**src/rtl/dualram_arb_pkg.sv**
```systemverilog
// Shared types and default sizes for the dualram write arbiter.
package dualram_arb_pkg;

  localparam int unsigned ADDR_W_DEF = 4;
  localparam int unsigned DATA_W_DEF = 4;
  localparam int unsigned DEPTH_DEF  = 8;

  typedef enum logic [2:0] {
    IDLE    = 3'd0,
    ISSUE   = 3'd1,
    CAPTURE = 3'd2,
    RESP    = 3'd3,
    ERR     = 3'd4
  } arb_state_e;

  typedef logic client_id_t;

endpackage

```
**src/rtl/dualram_arbiter_if.sv**
```systemverilog
// One client's write request / response channel into the dualram arbiter.
interface dualram_arbiter_if
  import dualram_arb_pkg::*;
#(
  parameter int unsigned ADDR_W = ADDR_W_DEF,
  parameter int unsigned DATA_W = DATA_W_DEF
);
  logic              req_valid;
  logic              req_ready;
  logic [ADDR_W-1:0] req_addr;
  logic [DATA_W-1:0] req_data;
  logic              rsp_valid;
  logic [DATA_W-1:0] rsp_data;
  logic              rsp_err;

  modport master (
    output req_valid, req_addr, req_data,
    input  req_ready, rsp_valid, rsp_data, rsp_err
  );

  modport slave (
    input  req_valid, req_addr, req_data,
    output req_ready, rsp_valid, rsp_data, rsp_err
  );
endinterface

```
**src/rtl/rr_arb2.sv**
```systemverilog
// Two-way round-robin grant; last_gnt advances only when a grant is accepted.
module rr_arb2
  import dualram_arb_pkg::*;
(
  input  logic       clk,
  input  logic       rst_n,
  input  logic [1:0] req,
  input  logic       accept,
  output logic [1:0] gnt,
  output client_id_t gnt_id
);

  client_id_t last_gnt;

  // A lone requester always wins; a tie goes to the client not served last.
  always_comb begin
    gnt = 2'b00;
    case (req)
      2'b01:   gnt = 2'b01;
      2'b10:   gnt = 2'b10;
      2'b11:   gnt = (last_gnt == 1'b1) ? 2'b01 : 2'b10;
      default: gnt = 2'b00;
    endcase
  end

  assign gnt_id = gnt[1];

  always_ff @(posedge clk) begin
    if (!rst_n) begin
      last_gnt <= 1'b1;
    end else if (accept) begin
      last_gnt <= gnt_id;
    end
  end

endmodule

```
**src/rtl/dualram_arbiter.sv**
```systemverilog
// Round-robin write sequencer for two clients in front of the dualram 8x4 RAM:
// one transaction every four cycles, echo returned as a one-cycle response.
module dualram_arbiter
  import dualram_arb_pkg::*;
#(
  parameter int unsigned ADDR_W = ADDR_W_DEF,
  parameter int unsigned DATA_W = DATA_W_DEF,
  parameter int unsigned DEPTH  = DEPTH_DEF
) (
  input  logic              clk,
  input  logic              rst_n,
  dualram_arbiter_if.slave  cl0,
  dualram_arbiter_if.slave  cl1,
  output logic              ram_wr_en,
  output logic              ram_port_0,
  output logic              ram_port_1,
  output logic [ADDR_W-1:0] ram_addr_0,
  output logic [ADDR_W-1:0] ram_addr_1,
  output logic [DATA_W-1:0] ram_data_in,
  input  logic [DATA_W-1:0] ram_out,
  output logic              busy
);

  localparam logic [ADDR_W:0] DEPTH_L = (ADDR_W+1)'(DEPTH);

  arb_state_e state, state_n;

  logic [1:0]        req;
  logic [1:0]        gnt;
  client_id_t        gnt_id;
  logic              accept;
  logic [ADDR_W-1:0] sel_addr;
  logic [DATA_W-1:0] sel_data;

  client_id_t        client_q, client_n;
  logic [ADDR_W-1:0] addr_q, addr_n;
  logic [DATA_W-1:0] data_q, data_n;

  logic              ram_wr_en_n, ram_port_0_n, ram_port_1_n;
  logic [ADDR_W-1:0] ram_addr_0_n, ram_addr_1_n;
  logic [DATA_W-1:0] ram_data_in_n;

  logic [1:0]             rsp_valid_q, rsp_valid_n;
  logic [1:0]             rsp_err_q, rsp_err_n;
  logic [1:0][DATA_W-1:0] rsp_data_q, rsp_data_n;

  assign req      = {cl1.req_valid, cl0.req_valid};
  assign accept   = (state == IDLE) && (|req);
  assign sel_addr = gnt[1] ? cl1.req_addr : cl0.req_addr;
  assign sel_data = gnt[1] ? cl1.req_data : cl0.req_data;

  assign cl0.req_ready = (state == IDLE) && gnt[0];
  assign cl1.req_ready = (state == IDLE) && gnt[1];

  rr_arb2 u_rr (
    .clk    (clk),
    .rst_n  (rst_n),
    .req    (req),
    .accept (accept),
    .gnt    (gnt),
    .gnt_id (gnt_id)
  );

  always_ff @(posedge clk) begin
    if (!rst_n) begin
      state <= IDLE;
    end else begin
      state <= state_n;
    end
  end

  // Next state plus next value of every registered output, so outputs line up with state.
  always_comb begin
    state_n  = state;
    client_n = client_q;
    addr_n   = addr_q;
    data_n   = data_q;

    case (state)
      IDLE: begin
        if (accept) begin
          client_n = gnt_id;
          addr_n   = sel_addr;
          data_n   = sel_data;
          state_n  = ({1'b0, sel_addr} < DEPTH_L) ? ISSUE : ERR;
        end
      end
      ISSUE:   state_n = CAPTURE;
      CAPTURE: state_n = RESP;
      RESP:    state_n = IDLE;
      ERR:     state_n = IDLE;
      default: state_n = IDLE;
    endcase

    ram_wr_en_n   = (state_n == ISSUE);
    ram_port_0_n  = ram_wr_en_n && (client_n == 1'b0);
    ram_port_1_n  = ram_wr_en_n && (client_n == 1'b1);
    ram_addr_0_n  = ram_port_0_n ? addr_n : '0;
    ram_addr_1_n  = ram_port_1_n ? addr_n : '0;
    ram_data_in_n = ram_wr_en_n ? data_n : '0;

    // Response data/err hold between pulses; only the served client's copy changes.
    rsp_valid_n = 2'b00;
    rsp_err_n   = rsp_err_q;
    rsp_data_n  = rsp_data_q;
    if (state_n == RESP) begin
      rsp_valid_n[client_n] = 1'b1;
      rsp_err_n[client_n]   = 1'b0;
      rsp_data_n[client_n]  = ram_out;
    end else if (state_n == ERR) begin
      rsp_valid_n[client_n] = 1'b1;
      rsp_err_n[client_n]   = 1'b1;
      rsp_data_n[client_n]  = '0;
    end
  end

  always_ff @(posedge clk) begin
    if (!rst_n) begin
      client_q    <= 1'b0;
      addr_q      <= '0;
      data_q      <= '0;
      ram_wr_en   <= 1'b0;
      ram_port_0  <= 1'b0;
      ram_port_1  <= 1'b0;
      ram_addr_0  <= '0;
      ram_addr_1  <= '0;
      ram_data_in <= '0;
      rsp_valid_q <= '0;
      rsp_err_q   <= '0;
      rsp_data_q  <= '0;
      busy        <= 1'b0;
    end else begin
      client_q    <= client_n;
      addr_q      <= addr_n;
      data_q      <= data_n;
      ram_wr_en   <= ram_wr_en_n;
      ram_port_0  <= ram_port_0_n;
      ram_port_1  <= ram_port_1_n;
      ram_addr_0  <= ram_addr_0_n;
      ram_addr_1  <= ram_addr_1_n;
      ram_data_in <= ram_data_in_n;
      rsp_valid_q <= rsp_valid_n;
      rsp_err_q   <= rsp_err_n;
      rsp_data_q  <= rsp_data_n;
      busy        <= (state_n != IDLE);
    end
  end

  assign cl0.rsp_valid = rsp_valid_q[0];
  assign cl0.rsp_err   = rsp_err_q[0];
  assign cl0.rsp_data  = rsp_data_q[0];
  assign cl1.rsp_valid = rsp_valid_q[1];
  assign cl1.rsp_err   = rsp_err_q[1];
  assign cl1.rsp_data  = rsp_data_q[1];

  a_port_excl: assert property (@(posedge clk) !(ram_port_0 && ram_port_1));

endmodule

```
**src/flat_wrapper.sv**
```systemverilog
// flat-port wrapper written by rule: the top's interface ports become plain ports
module dualram_arbiter_flat import dualram_arb_pkg::*;
#(
  parameter int unsigned ADDR_W = ADDR_W_DEF,
  parameter int unsigned DATA_W = DATA_W_DEF,
  parameter int unsigned DEPTH  = DEPTH_DEF
)
  (clk, rst_n, ram_wr_en, ram_port_0, ram_port_1, ram_addr_0, ram_addr_1, ram_data_in, ram_out, busy, cl0_req_valid, cl0_req_addr, cl0_req_data, cl0_req_ready, cl0_rsp_valid, cl0_rsp_data, cl0_rsp_err, cl1_req_valid, cl1_req_addr, cl1_req_data, cl1_req_ready, cl1_rsp_valid, cl1_rsp_data, cl1_rsp_err);
  dualram_arbiter_if #(.ADDR_W(ADDR_W), .DATA_W(DATA_W)) cl0_i ();
  dualram_arbiter_if #(.ADDR_W(ADDR_W), .DATA_W(DATA_W)) cl1_i ();
  input  logic clk;
  input  logic rst_n;
  output logic ram_wr_en;
  output logic ram_port_0;
  output logic ram_port_1;
  output logic [ADDR_W-1:0] ram_addr_0;
  output logic [ADDR_W-1:0] ram_addr_1;
  output logic [DATA_W-1:0] ram_data_in;
  input  logic [DATA_W-1:0] ram_out;
  output logic busy;
  input wire logic [$bits(cl0_i.req_valid)-1:0] cl0_req_valid;
  input wire logic [$bits(cl0_i.req_addr)-1:0] cl0_req_addr;
  input wire logic [$bits(cl0_i.req_data)-1:0] cl0_req_data;
  output wire logic [$bits(cl0_i.req_ready)-1:0] cl0_req_ready;
  output wire logic [$bits(cl0_i.rsp_valid)-1:0] cl0_rsp_valid;
  output wire logic [$bits(cl0_i.rsp_data)-1:0] cl0_rsp_data;
  output wire logic [$bits(cl0_i.rsp_err)-1:0] cl0_rsp_err;
  input wire logic [$bits(cl1_i.req_valid)-1:0] cl1_req_valid;
  input wire logic [$bits(cl1_i.req_addr)-1:0] cl1_req_addr;
  input wire logic [$bits(cl1_i.req_data)-1:0] cl1_req_data;
  output wire logic [$bits(cl1_i.req_ready)-1:0] cl1_req_ready;
  output wire logic [$bits(cl1_i.rsp_valid)-1:0] cl1_rsp_valid;
  output wire logic [$bits(cl1_i.rsp_data)-1:0] cl1_rsp_data;
  output wire logic [$bits(cl1_i.rsp_err)-1:0] cl1_rsp_err;
  assign cl0_i.req_valid = cl0_req_valid;
  assign cl0_i.req_addr = cl0_req_addr;
  assign cl0_i.req_data = cl0_req_data;
  assign cl0_req_ready = cl0_i.req_ready;
  assign cl0_rsp_valid = cl0_i.rsp_valid;
  assign cl0_rsp_data = cl0_i.rsp_data;
  assign cl0_rsp_err = cl0_i.rsp_err;
  assign cl1_i.req_valid = cl1_req_valid;
  assign cl1_i.req_addr = cl1_req_addr;
  assign cl1_i.req_data = cl1_req_data;
  assign cl1_req_ready = cl1_i.req_ready;
  assign cl1_rsp_valid = cl1_i.rsp_valid;
  assign cl1_rsp_data = cl1_i.rsp_data;
  assign cl1_rsp_err = cl1_i.rsp_err;
  dualram_arbiter #(.ADDR_W(ADDR_W), .DATA_W(DATA_W), .DEPTH(DEPTH)) u_core (.clk(clk), .rst_n(rst_n), .cl0(cl0_i), .cl1(cl1_i), .ram_wr_en(ram_wr_en), .ram_port_0(ram_port_0), .ram_port_1(ram_port_1), .ram_addr_0(ram_addr_0), .ram_addr_1(ram_addr_1), .ram_data_in(ram_data_in), .ram_out(ram_out), .busy(busy));
endmodule
```
**config.mk**
```make
export PLATFORM = asap7
export DESIGN_NAME = dualram_arbiter_flat
export DESIGN_NICKNAME = d
export VERILOG_FILES = /design/src/rtl/dualram_arb_pkg.sv /design/src/rtl/dualram_arbiter_if.sv /design/src/rtl/rr_arb2.sv /design/src/rtl/dualram_arbiter.sv /design/src/flat_wrapper.sv
export SDC_FILE = /design/constraint.sdc
export NUM_CORES = 1
export LEC_CHECK = 0
export BUFFER_PORTS_ARGS = -buffer_cell BUFx3_ASAP7_75t_R
export CAP_MARGIN = 20
export CORE_MARGIN = 1.2
export CORE_UTILIZATION = 52
export CORNER = BC
export DETAILED_ROUTE_END_ITERATION = 8
export GPL_TIMING_DRIVEN = 1
export PLACE_DENSITY_LB_ADDON = 0.25
export SLEW_MARGIN = 25
export SYNTH_ARGS = -nofsm -noshare
export SYNTH_HDL_FRONTEND = slang
export SYNTH_SLANG_ARGS = --single-unit
export TNS_END_PERCENT = 5
```
**constraint.sdc**
```tcl
# times in ps, capacitances in fF
create_clock -name clk -period 180 [get_ports clk]
set_input_delay 27 -clock clk [delete_from_list [all_inputs] [get_ports clk]]
set_output_delay 27 -clock clk [all_outputs]
set_load 5 [all_outputs]
```
**asap7_excerpts/config.mk**
```make
# From asap7/config.mk (excerpt)
# A value set with ?= is a default, which the design's own settings replace.
export DONT_USE_CELLS          = *x1p*_ASAP7* *xp*_ASAP7*
export DONT_USE_CELLS          += SDF* ICG*
export IO_PLACER_H             ?= M4
export IO_PLACER_V             ?= M5
export PLACE_DENSITY ?= 0.60
export MIN_ROUTING_LAYER       ?= M2
export MIN_CLK_ROUTING_LAYER   ?= M4
export MAX_ROUTING_LAYER       ?= M7
```
**asap7_excerpts/tech.lef**
```lef
# From asap7/lef/asap7_tech_1x_201209.lef (excerpt)
LAYER M1
  TYPE ROUTING ;
  DIRECTION VERTICAL ;
  PITCH 0.036 ;
  WIDTH 0.018 ;
END M1
LAYER M2
  TYPE ROUTING ;
  DIRECTION HORIZONTAL ;
  WIDTH 0.018 ;
  PITCH 0.045 0.036 ;
END M2
LAYER M3
  TYPE ROUTING ;
  DIRECTION VERTICAL ;
  PITCH 0.036 ;
  WIDTH 0.018 ;
END M3
LAYER M4
  TYPE ROUTING ;
  DIRECTION HORIZONTAL ;
  PITCH 0.048 ;
  WIDTH 0.024 ;
END M4
LAYER M5
  TYPE ROUTING ;
  DIRECTION VERTICAL ;
  PITCH 0.048 ;
  WIDTH 0.024 ;
END M5
LAYER M6
  TYPE ROUTING ;
  DIRECTION HORIZONTAL ;
  PITCH 0.064 ;
  WIDTH 0.032 ;
END M6
LAYER M7
  TYPE ROUTING ;
  DIRECTION VERTICAL ;
  PITCH 0.064 ;
  WIDTH 0.032 ;
  TYPE ROUTING ;
  DIRECTION VERTICAL ;
END M7
# From asap7/lef/asap7sc7p5t_28_R_1x_220121a.lef (excerpt)
SITE asap7sc7p5t
  CLASS CORE ;
  SIZE 0.054 BY 0.270 ;
END asap7sc7p5t
```
**asap7_excerpts/setRC.tcl**
```tcl
# From asap7/setRC.tcl (excerpt)
# kohm/um and fF/um, for estimates until the routed wires are extracted.
set_layer_rc -layer M2 -resistance 4.62311E-02 -capacitance 1.84542E-01
set_layer_rc -layer M3 -resistance 3.63251E-02 -capacitance 1.53955E-01
set_layer_rc -layer M4 -resistance 2.03083E-02 -capacitance 1.89434E-01
set_layer_rc -layer M5 -resistance 1.93005E-02 -capacitance 1.71593E-01
set_layer_rc -layer M6 -resistance 1.18619E-02 -capacitance 1.76146E-01
set_layer_rc -layer M7 -resistance 1.25311E-02 -capacitance 1.47030E-01
set_wire_rc -signal -resistance 3.23151E-02 -capacitance 1.73323E-01
set_wire_rc -clock -resistance 5.13971E-02 -capacitance 1.44549E-01
```
**asap7_excerpts/cells.lib**
```liberty
/* Excerpt of the cell library that the flow read, with its values unchanged. Cells: for some kinds
   of gate, the type with the most total area after synthesis of the first run. Some cells of the
   worst setup path after synthesis of the first run are included. Delay tables are given for some
   arcs of that path, cut to the rows and columns near its slews and loads. Where several tables fit
   an arc's edges, the slowest sets its delay; tables that set no delay on this path are left out.
   All files have the units and conditions of the first. Other cells, attributes and tables are
   omitted. */
/* asap7/lib/NLDM/asap7sc7p5t_INVBUF_RVT_FF_nldm_220122.lib.gz */
library (asap7sc7p5t_INVBUF_RVT_FF_nldm_211120) {
  delay_model : table_lookup;
  capacitive_load_unit (1,ff);
  leakage_power_unit : "1pW";
  time_unit : "1ps";
  voltage_unit : "1V";
  input_threshold_pct_fall : 50;
  input_threshold_pct_rise : 50;
  nom_temperature : 0;
  nom_voltage : 0.77;
  output_threshold_pct_fall : 50;
  output_threshold_pct_rise : 50;
  slew_lower_threshold_pct_fall : 10;
  slew_lower_threshold_pct_rise : 10;
  slew_upper_threshold_pct_fall : 90;
  slew_upper_threshold_pct_rise : 90;
  operating_conditions (PVT_0P77V_0C) {
    process : 1;
    temperature : 0;
    voltage : 0.77;
  }
  lu_table_template (delay_template_7x7_x1) {
    variable_1 : input_net_transition;
    variable_2 : total_output_net_capacitance;
  }
  cell (BUFx6f_ASAP7_75t_R) {
    area : 0.1458;
    pin (Y) {
      direction : output;
      function : "A";
      timing () {
        related_pin : "A";
        timing_sense : positive_unate;
        timing_type : combinational;
        cell_fall (delay_template_7x7_x1) {
          index_1 ("10, 20");
          index_2 ("2.88, 5.76");
          values ( \
            "13.3651, 14.9841", \
            "16.4406, 18.0847" \
          );
        }
      }
    }
    pin (A) {
      direction : input;
      capacitance : 1.33316;
      rise_capacitance : 1.33316;
      fall_capacitance : 1.32962;
    }
  }
  cell (INVx1_ASAP7_75t_R) {
    area : 0.04374;
    leakage_power () {
      value : 32.6162;
    }
    pin (Y) {
      direction : output;
      function : "!A";
    }
    pin (A) {
      direction : input;
      capacitance : 0.683716;
      rise_capacitance : 0.683678;
      fall_capacitance : 0.683716;
    }
  }
}
/* asap7/lib/NLDM/asap7sc7p5t_OA_RVT_FF_nldm_211120.lib.gz */
library (asap7sc7p5t_OA_RVT_FF_nldm_211120) {
  lu_table_template (delay_template_7x7_x1) {
    variable_1 : input_net_transition;
    variable_2 : total_output_net_capacitance;
  }
  cell (OA211x2_ASAP7_75t_R) {
    area : 0.11664;
    leakage_power () {
      value : 109.87;
    }
    pin (Y) {
      direction : output;
      function : "(A1 * B * C) + (A2 * B * C)";
      timing () {
        related_pin : "C";
        timing_sense : positive_unate;
        timing_type : combinational;
        when : "(A1 * A2 * B)";
        cell_fall (delay_template_7x7_x1) {
          index_1 ("5, 10, 20");
          index_2 ("1.44, 2.88");
          values ( \
            "27.1437, 30.0481", \
            "28.6706, 31.5883", \
            "31.9513, 34.8739" \
          );
        }
      }
    }
    pin (A1) {
      direction : input;
      capacitance : 0.541166;
      rise_capacitance : 0.536639;
      fall_capacitance : 0.541166;
    }
    pin (A2) {
      direction : input;
      capacitance : 0.570419;
      rise_capacitance : 0.570067;
      fall_capacitance : 0.570419;
    }
    pin (B) {
      direction : input;
      capacitance : 0.437017;
      rise_capacitance : 0.437017;
      fall_capacitance : 0.430291;
    }
    pin (C) {
      direction : input;
      capacitance : 0.447261;
      rise_capacitance : 0.447261;
      fall_capacitance : 0.439142;
    }
  }
}
/* asap7/lib/NLDM/asap7sc7p5t_SIMPLE_RVT_FF_nldm_211120.lib.gz */
library (asap7sc7p5t_SIMPLE_RVT_FF_nldm_250407) {
  lu_table_template (delay_template_7x7) {
    variable_1 : input_net_transition;
    variable_2 : total_output_net_capacitance;
  }
  cell (AND3x2_ASAP7_75t_R) {
    area : 0.10206;
    pin (Y) {
      direction : output;
      function : "(A * B * C)";
      timing () {
        related_pin : "C";
        timing_sense : positive_unate;
        timing_type : combinational;
        cell_fall (delay_template_7x7) {
          index_1 ("20, 40");
          index_2 ("1.44, 2.88");
          values ( \
            "18.0464, 20.1897", \
            "22.7813, 25.0381" \
          );
        }
      }
    }
    pin (A) {
      direction : input;
      capacitance : 0.654126;
      rise_capacitance : 0.653265;
      fall_capacitance : 0.654126;
    }
    pin (B) {
      direction : input;
      capacitance : 0.612335;
      rise_capacitance : 0.612335;
      fall_capacitance : 0.60135;
    }
    pin (C) {
      direction : input;
      capacitance : 0.645518;
      rise_capacitance : 0.645518;
      fall_capacitance : 0.633676;
    }
  }
}
/* asap7/lib/NLDM/asap7sc7p5t_SEQ_RVT_FF_nldm_220123.lib */
library (asap7sc7p5t_SEQ_RVT_FF_nldm_220123) {
  lu_table_template (delay_template_7x7) {
    variable_1 : input_net_transition;
    variable_2 : total_output_net_capacitance;
  }
  cell (DFFHQNx1_ASAP7_75t_R) {
    area : 0.2916;
    leakage_power () {
      value : 150.698;
    }
    pin (QN) {
      direction : output;
      function : "IQN";
      timing () {
        related_pin : "CLK";
        timing_sense : non_unate;
        timing_type : rising_edge;
        cell_fall (delay_template_7x7) {
          index_1 ("5, 10");
          index_2 ("2.88, 5.76");
          values ( \
            "41.5655, 50.4255", \
            "43.095, 51.954" \
          );
        }
      }
    }
    pin (CLK) {
      direction : input;
      capacitance : 0.52201;
      rise_capacitance : 0.517449;
      fall_capacitance : 0.52201;
    }
    pin (D) {
      direction : input;
      capacitance : 0.62135;
      rise_capacitance : 0.62135;
      fall_capacitance : 0.619256;
    }
    ff (IQN,IQNN) {
      clocked_on : "CLK";
      next_state : "!D";
    }
  }
}
```
# == Yosys cells after proc, flatten, opt, wreduce, memory -nomap -nowiden ==
# Index checks and enable logic that the tools add are counted.
# word_totals
inputBits,24
ff_bits,41
wordCells,70
# classes
n_mux,24
n_lt_le_gt_ge,3
reduce_logical,13
bitwise_logic,6
eq_ne,8
# ops
operator,n
$mux 4,7
$mux 8,2
$mux 2,5
$pmux 3 s3,1
$and 8x8->8,1
$bwmux 8,1
$not 8->8,1
$eq 3x1->1 const B,2
$eq 3x2->1 const B,2
$logic_and 1x1->1,6
$mux 3,2
$pmux 2 s3,1
$reduce_and 2->1,3
$demux 4 s1,1
$eq 2x2->1 const B,2
$lt 4x4->1 const B,1
$eq 3x3->1 const B,1
$logic_not 3->1,1
$mux 1,3
$reduce_bool 3->1,1
$and 2x2->2,1
$eq 2x1->1 const B,1
$lt 1x2->1 const B,1
$not 2->2,1
6 further kinds,6

# == Depth between registers and ports, before layout ==
# Gate-level depths: netlist of the first run.
# depth
ltp_word,12
depth_mapped,6
mapped_depth_nobuf,6

# == Hierarchy ==
# Synthesis of the first run repeated with hierarchy kept, for this count alone.
# hier_totals
cells_unflattened,148
hier_area_um2,19.100
# modules_own_cells
module,cells_each,area_each_um2,n_inst
dualram_arbiter,141,18.240,1
rr_arb2,7,0.860,1

# == Least setup slack after synthesis of the first run ==
# OpenSTA, ideal clock, no wires.
# synth_path
path_kind,register -> register
startpoint,register u_core.state[1]
endpoint,register u_core.ram_addr_0[1]
stages_incl_launch_ff,6
arrival_ps,165.3
t_required_ps,169.9
synth_period_minus_slack_ps,175.4
slack_ps,4.6
path_buffers,1
path_cell_list,DFFHQNx1 AND3x2 OA211x2 OA211x2 BUFx6f OA211x2
# synth_between
elab_chain_cells,7
word_cells_on_any_way,14
# synth_rtl
item,line,source
from (decl),dualram_arbiter.sv:26,"arb_state_e state, state_n;"
from (signal assigned),dualram_arbiter.sv:68,state <= state_n;
$logic_not 3->1,"dualram_arbiter.sv:48, dualram_arbiter.sv:79",
$logic_and 1x1->1,dualram_arbiter.sv:48,assign accept = (state == IDLE) && (|req);
$mux 3 or $mux 1 (tied branches),dualram_arbiter.sv:81,if (accept) begin
$pmux 3 s3 or $mux 1 (tied branches),dualram_arbiter.sv:79,case (state)
$eq 3x1->1 or $not 1->1 (tied branches),"dualram_arbiter.sv:95, dualram_arbiter.sv:96",
$logic_and 1x1->1,dualram_arbiter.sv:96,ram_port_0_n = ram_wr_en_n && (client_n == 1'b0);
$reduce_and 2->1 (no line),--,
to (signal assigned),dualram_arbiter.sv:139,ram_addr_0 <= ram_addr_0_n;
to (decl),dualram_arbiter.sv:17,"output logic [ADDR_W-1:0] ram_addr_0,"
# Several ways; a longest one is shown, not always the timed one.
# A chain may end at the register's enable or synchronous reset.

# == Worst setup path after layout of the first run ==
# layout_path
startpoint,register u_core.state[1]
endpoint,output port cl1_req_ready
# layout_between
elab_chain_cells,2
# layout_rtl
item,line,source
$logic_not 3->1,dualram_arbiter.sv:53,assign cl1.req_ready = (state == IDLE) && gnt[1];
$logic_and 1x1->1,dualram_arbiter.sv:53,
to (decl),flat_wrapper.sv:31,output wire logic [$bits(cl1_i.req_ready)-1:0] cl1_req_ready;
# No other way between the ends.

# == The excerpt's cells in the synthesized netlist of the first run ==
# synth_cells_by_type
cell,n,total_area_um2
DFFHQNx1,40,11.664
INVx1,37,1.618
OA211x2,11,1.283
BUFx6f,1,0.146
AND3x2,1,0.102
types not in the excerpt (24),80,8.573
total,170,23.386

# == Slew, load and delay along the worst setup path after synthesis of the first run ==
# OpenSTA, ideal clock, no wires.
# synth_launch
path_kind,register -> register
launch_clock_arrival_ps,0.0
# synth_arcs
cell,pins,edges,input_transition_ps,output_load_fF,cell_delay_ps,out_arrival_ps
DFFHQNx1,CLK to QN,rise to fall,0.0,4.10,43.8,43.8
AND3x2,C to Y,fall to fall,30.5,2.88,22.7,66.5
OA211x2,C to Y,fall to fall,10.6,1.59,29.2,95.7
OA211x2,C to Y,fall to fall,11.6,1.33,29.0,124.7
BUFx6f,A to Y,fall to fall,11.0,4.29,14.5,139.1
OA211x2,C to Y,fall to fall,7.1,0.62,26.1,165.3
# synth_capture
arrival_ps,165.3
t_required_ps,169.9
slack_ps,4.6

==> results of run 1 <==
## layer usage
layer	vias to the layer above	share of wire	global-route usage
M7	-	0	0
M6	0	0	0
M4	38	0.12	0.0316
M1	712	-	-
M2	865	0.36	0.146
M3	111	0.45	0.141
M5	0	0.071	0.0410
## critical path, stage by stage (launching register included)
cell and delay, ps:
DFFHQNx1 44, AND3x4 23, OA21x2 20, NAND2x2 8, INVx2 8, BUFx6f 14
## final timing paths
kind	slack [ps]	endpoint	cells past startpoint	startpoint
max	-4	cl1_req_ready	5	u_core.state[1]$_SDFF_PN0_
min	4	u_core.cl1.rsp_data[3]$_SDFFE_PN0P_	2	rst_n
max reg2reg	1	u_core.ram_addr_0[1]$_SDFF_PN0_	5	u_core.state[0]$_SDFF_PN0_
min reg2reg	44	u_core.ram_data_in[1]$_SDFF_PN0_	2	u_core.data_q[1]$_SDFF_PN0_
## cells in the final DEF, fill, tap and decap left out, types with 6 or more instances in the layout
cell,netlist,layout
NAND2x1,7,6
DFFHQNx1,40,39
BUFx2,4,13
AO32x1,7,7
INVx1,37,37
BUFx3,3,64
AND3x1,14,14
AND2x2,8,8
OA211x2,11,11
## registers in the layout (all words and copies together) (netlist names), 2 cells and up
register             flops
u_core.cl0.rsp_data      4
u_core.cl1.rsp_data      4
u_core.data_q            4
u_core.ram_addr_0        4
u_core.ram_addr_1        4
u_core.ram_data_in       4
u_core.addr_q            3
u_core.state             3
u_core.rsp_err_q         2
u_core.rsp_valid_q       2
## logic make-up after synthesis
family,after synthesis,synth area share
buf+inv,46,0.102
simple gates,44,0.171
other cells,1,0.00187
flops,40,0.499
compound gates,38,0.219
xor+xnor,1,0.00686
## what timing repair did
action                                 in CTS  in global routing
setup buffers                               6                  1
setup endpoints to repair                   2                  3
resized for setup                           6                  1
endpoints found under the hold margin      10                  0
pin swaps                                   2                  3
hold buffers                                7                  0
## power breakdown
group	leakage [nW]	switching, W	internal (W)
Sequential	6.51	0.0000167	0.000395
Combinational	12.9	0.000157	0.000152
Clock	0.538	0.000107	0.0000851
Total	20.0	0.000281	0.000632
## layout make-up
type	instances	area share
clock inverters	1	0.00232
tie cells	2	0.00278
flip-flops and latches	40	0.371
repair buffers	73	0.204
well taps	48	0.0445
inverters	38	0.0533
clock buffers	7	0.0213
multi-input cells	83	0.301
## through the flow
step / setup WS, ps / hold WS [ps] / power, W
floorplan: 4.64 / 26.5 / 0.000633
global route: -9.97 / 1.54 / 0.000939
global placement: 12.7 / 39.2 / 0.000696
detailed placement: 9.60 / 38.9 / 0.000701
CTS: -4.05 / 2.79 / 0.000911
finish: -4.06 / 3.51 / 0.000913
==> metrics.cfg, run 1 <==
[clock_tree]
path_clk_slew_ps=27
ctsRootBufferMaster=BUFx2
insertion_delay_ps=39
cts_tree=done
h-tree-depth=2
cts_inserted_buffers=5
clkSinkCount=40
clk_path_buf_depth=2

[timing]
post-route-period-util=1.02
hold_viol_final=0
tns_ps=-4.06
slew_headroom=0.749
drv_slew=0
period_minus_slack_ps=184
max_freq_ghz=5.43
finalWorstSetupSlack_ps=-4.06
rsz0062_at_grt=true
skew_ps=3.16
finalSetupViolations=1
worst-slew-pin-transition_ps=80.5

[yosys]
synth.area.top_cells=DFFHQNx1 50%, INVx1 6.9%, OA211x2 5.5%
synth_seq_cells=40
synth_top_area_frac=0.499
netlist_instances=170
yosysWarnings=1
synth_area_leader_cell=DFFHQNx1
synth.avg_cell_area_um2=0.138
async_flop_share=0
syn-cell-area_um2=23.4
ys_seq_area_frac=0.499
synth_common_cells=40 x DFFHQNx1, 37 x INVx1, 14 x AND3x1
synth.distinct_cells=29
synthFlopType=DFFHQNx1
synth_most_common_cell=DFFHQNx1

[floorplanning]
ios=54
die_h_um=9.11
die_w_um=9.11
dieArea_um2=82.9
rows=24
start_util=0.543
fp.coreArea_um2=43.0

[global_routing]
grt_pass1_wl_um=738
grt.overflow.total=0
track_usage=0.0733
grt_max_degree=16
grt_pass1_vias=1675

[place]
dpl_cell_area_um2=29.3
hpwl_um=363
dp_cells=270
gp_congestion=0.495
numPortBuffers=53

[setup_path]
critPathRequiredTime_ps=153
worstPathMaxFanout=3
worstSetupEndpointType=output pin
start_kind=flop
crit_type=reg -> out
cp.arrival_ps=157

[flow_run]
drv_cap=0

[routing]
via_per_inst=5.91
ant_nets=0
wl_m2_um=167
routedWlPerCell_um=1.60
route.detailed.drc=0
wl_m3_um=210
m4_length_um=55
wl_um=466
drtIter0Drc=37
firstDrtPassIters=4
vias=1726

[power_and_ir_drop]
peakVddDrop_v=0.00570
leakagePower_nw=20.0
cellPowerDensity_nw_per_um2=29000

[status]
violations=negative setup slack
status=finished, violations left

[cells_and_area]
multi_input_area_um2=9.46
n_antenna_cell=0
nNetsFinal=267
final_cells=292
stdcell_area_um2=31.4
fillers=213
drive_above_1_share=0.500
regArea_um2=11.7
fin_util=0.731
area_growth_pct=34.5

[hold_path]
hold_class=in -> reg

Note: power is estimated with default switching activity, not from simulation.
==> run 2, diff against run 1 <==
- CORE_MARGIN: 1.2 -> unset
==> run 2 against run 1 <==
The flow still finishes with violations (negative setup slack). Combinational power barely moved. Non-clock buffer count increased by 1. Clock power hardly changed. Global-route usage rose by 0.090 points. Sequential power about the same. Utilization grew 0.068 points. Largest power group unchanged.
==> metrics.cfg, run 2 (synthesis gave the netlist of run 1 again) <==
[power_and_ir_drop]
p_int_w=0.000633  ; was 0.000632 W
switching_power_w=0.000279  ; was 0.000281 W
p_seq_frac=0.451  ; about the same
switching_share=0.306  ; was 0.308
clockPowerShare=0.211  ; about the same
p_comb_frac=0.338  ; was 0.339
leakagePower_nw=19.9  ; was 20.0 nW
cellPowerDensity_nw_per_um2=29000  ; about the same
peakVddDrop_v=0.00603  ; was 0.00570 V
power.total_w=0.000913  ; about the same

[routing]
vias=1734  ; was 1,726
routedWlPerCell_um=1.55  ; was 1.60 um
ant_nets=0  ; unchanged
wl_um=455  ; was 466 um
route.detailed.drc=0  ; unchanged
firstDrtPassIters=3  ; was 4
via_per_inst=5.92  ; was 5.91
drtIter0Drc=23  ; was 37

[setup_path]
rr_startpoint=u_core.state[2]$_SDFF_PN0_  ; was u_core.state[0]$_SDFF_PN0_
worstSetupEndpointType=output pin  ; unchanged
worstPathCellList=AND3x4, OA21x2, NAND2x1, INVx2, BUFx6f  ; was AND3x4, OA21x2, NAND2x2, INVx2, BUFx6f
start_kind=flop  ; unchanged
worstPathMaxFanout=4  ; was 3
critPathSlowestCell=DFFHQNx1  ; unchanged
cp.arrival_ps=159  ; was 157 ps
crit_type=reg -> out  ; unchanged
r2r_slack_ps=5  ; was 1 ps
rr_endpoint=u_core.ram_addr_1[0]$_SDFF_PN0_  ; was u_core.ram_addr_0[1]$_SDFF_PN0_
worstRegToRegCells=8  ; was 5
critPathRequiredTime_ps=153  ; about the same
slowest_delay_ps=45  ; was 44 ps

[clock_tree]
path_clk_slew_ps=27  ; about the same
cts_inserted_buffers=5  ; unchanged
cts_tree=done  ; unchanged
clkSinkCount=40  ; unchanged
h-tree-depth=2  ; unchanged
clk_path_buf_depth=2  ; unchanged
insertion_delay_ps=39  ; about the same
ctsRootBufferMaster=BUFx2  ; unchanged

[global_routing]
track_usage=0.0742  ; was 0.0733
grt.overflow.total=0  ; unchanged
grt_pass1_vias=1653  ; was 1,675
grt_pass1_wl_um=719  ; was 738 um
grt_max_degree=15  ; was 16

[timing]
period_minus_slack_ps=186  ; was 184 ps
finalSetupViolations=1  ; unchanged
post-route-period-util=1.03  ; was 1.02
skew_ps=3.82  ; was 3.16 ps
rsz0062_at_grt=true  ; unchanged
max_freq_ghz=5.39  ; was 5.43 GHz
hold_viol_final=0  ; unchanged
drv_slew=0  ; unchanged
worst-slew-pin-transition_ps=80.1  ; was 80.5 ps
finalHoldWorstSlack_ps=5.21  ; was 3.51 ps
finalWorstSetupSlack_ps=-5.66  ; was -4.06 ps
slew_headroom=0.750  ; was 0.749

[hold_path]
holdPathEnd=u_core.ram_port_1$_SDFF_PN0_  ; was u_core.cl1.rsp_data[3]$_SDFFE_PN0P_
hold_class=in -> reg  ; unchanged
hold_start=cl1_req_addr[3]  ; was rst_n
whs_path_depth=3  ; was 2

[place]
numPortBuffers=53  ; unchanged
gp_congestion=0.508  ; was 0.495
dp_cells=270  ; unchanged
dpl_cell_area_um2=29.3  ; unchanged
hpwl_um=355  ; was 363 um

[floorplanning]
die_w_um=8.71  ; was 9.11 um
rows=24  ; unchanged
dieArea_um2=75.8  ; was 82.9 um2
ios=54  ; unchanged
die_h_um=8.71  ; was 9.11 um
fp.coreArea_um2=43.0  ; unchanged
start_util=0.543  ; unchanged

[cells_and_area]
n_antenna_cell=0  ; unchanged
nNetsFinal=268  ; was 267
drive_above_1_share=0.498  ; was 0.500
final_cell_mix=65 x BUFx3, 39 x DFFHQNx1, 37 x INVx1  ; was 64 x BUFx3, 39 x DFFHQNx1, 37 x INVx1
stdcell_area_um2=31.5  ; was 31.4 um2
area_growth_pct=34.6  ; was 34.5%
final_cells=293  ; was 292
layout_commonest_cell=BUFx3  ; unchanged

[status]
status=finished, violations left  ; unchanged
violations=negative setup slack  ; unchanged

[flow_run]
drv_cap=0  ; unchanged

## run 2: cell count changes in the layout (fill, tap and decap cells not counted)
cell and delta:
BUFx3 +1, NAND2x1 +1, NAND2x2 -1
## run 2: worst max-delay path by stage
stage	start	end	slack, ps
detailed placement	u_core.state[2]$_SDFF_PN0_	u_core.ram_addr_0[1]$_SDFF_PN0_	9
finish	u_core.state[1]$_SDFF_PN0_	cl1_req_ready	-6
global route	u_core.state[1]$_SDFF_PN0_	cl1_req_ready	-11
floorplan	u_core.state[1]$_SDFF_PN0_	u_core.ram_addr_0[1]$_SDFF_PN0_	5
global placement	u_core.state[2]$_SDFF_PN0_	u_core.ram_addr_0[1]$_SDFF_PN0_	13
CTS	u_core.state[1]$_SDFF_PN0_	cl1_req_ready	-9
## run 2: repair_timing
| item | in CTS | in global routing |
|---|---|---|
| hold endpoints to repair | 10 | 0 |
| pin swaps | 1 | 1 |
| resized for setup | 2 | 4 |
| endpoints found under the setup margin | 2 | 2 |
| setup buffers | 6 | 2 |
| hold buffers | 7 | 0 |
## run 2: power by group through the flow
| stage | sequential, W | combinational, W | clock [W] |
|---|---|---|---|
| 2_1_floorplan | 0.000426 | 0.000207 | 0 |
| 3_3_place_gp | 0.000425 | 0.000271 | 0 |
| 3_5_place_dp | 0.000426 | 0.000274 | 0 |
| 4_1_cts | 0.000411 | 0.000296 | 0.000195 |
| 5_1_grt | 0.000414 | 0.000318 | 0.000207 |
| 6_report | 0.000412 | 0.000308 | 0.000192 |
## run 2: metal layers
metal  wire, um  global-route usage
M2          169               0.150
M3          209               0.140
M4           45              0.0340
M5           30              0.0396
M6            0                   0
M7            0                   0
## run 2: stage by stage
stage	worst slack [ps]	setup TNS [ps]	util
after floorplan	4.64	0	-
after global placement	12.7	0	0.681
after detailed placement	8.82	0	0.681
after CTS	-8.63	-8.63	0.723
after global routing	-10.8	-15.0	0.731
final	-5.66	-5.66	0.731
## run 2: final cells by class
type                            instances  area [um2]
Clock buffer                            7       0.671
Tie cell                                2      0.0875
Tap cell                               48        1.40
Inverter                               38        1.68
Timing Repair Buffer                   74        6.49
Sequential cell                        40        11.7
Fill cell                             211        11.6
Clock inverter                          1      0.0729
Multi-Input combinational cell         83        9.40
## run 2: critical path: cells and delay by family (launching register included)
family                 cells  cell delay [ps]
AO/OA/AOI/OAI              1               18
buffers and inverters      2               22
flip-flops                 1               45
AND/OR/NAND/NOR            2               32
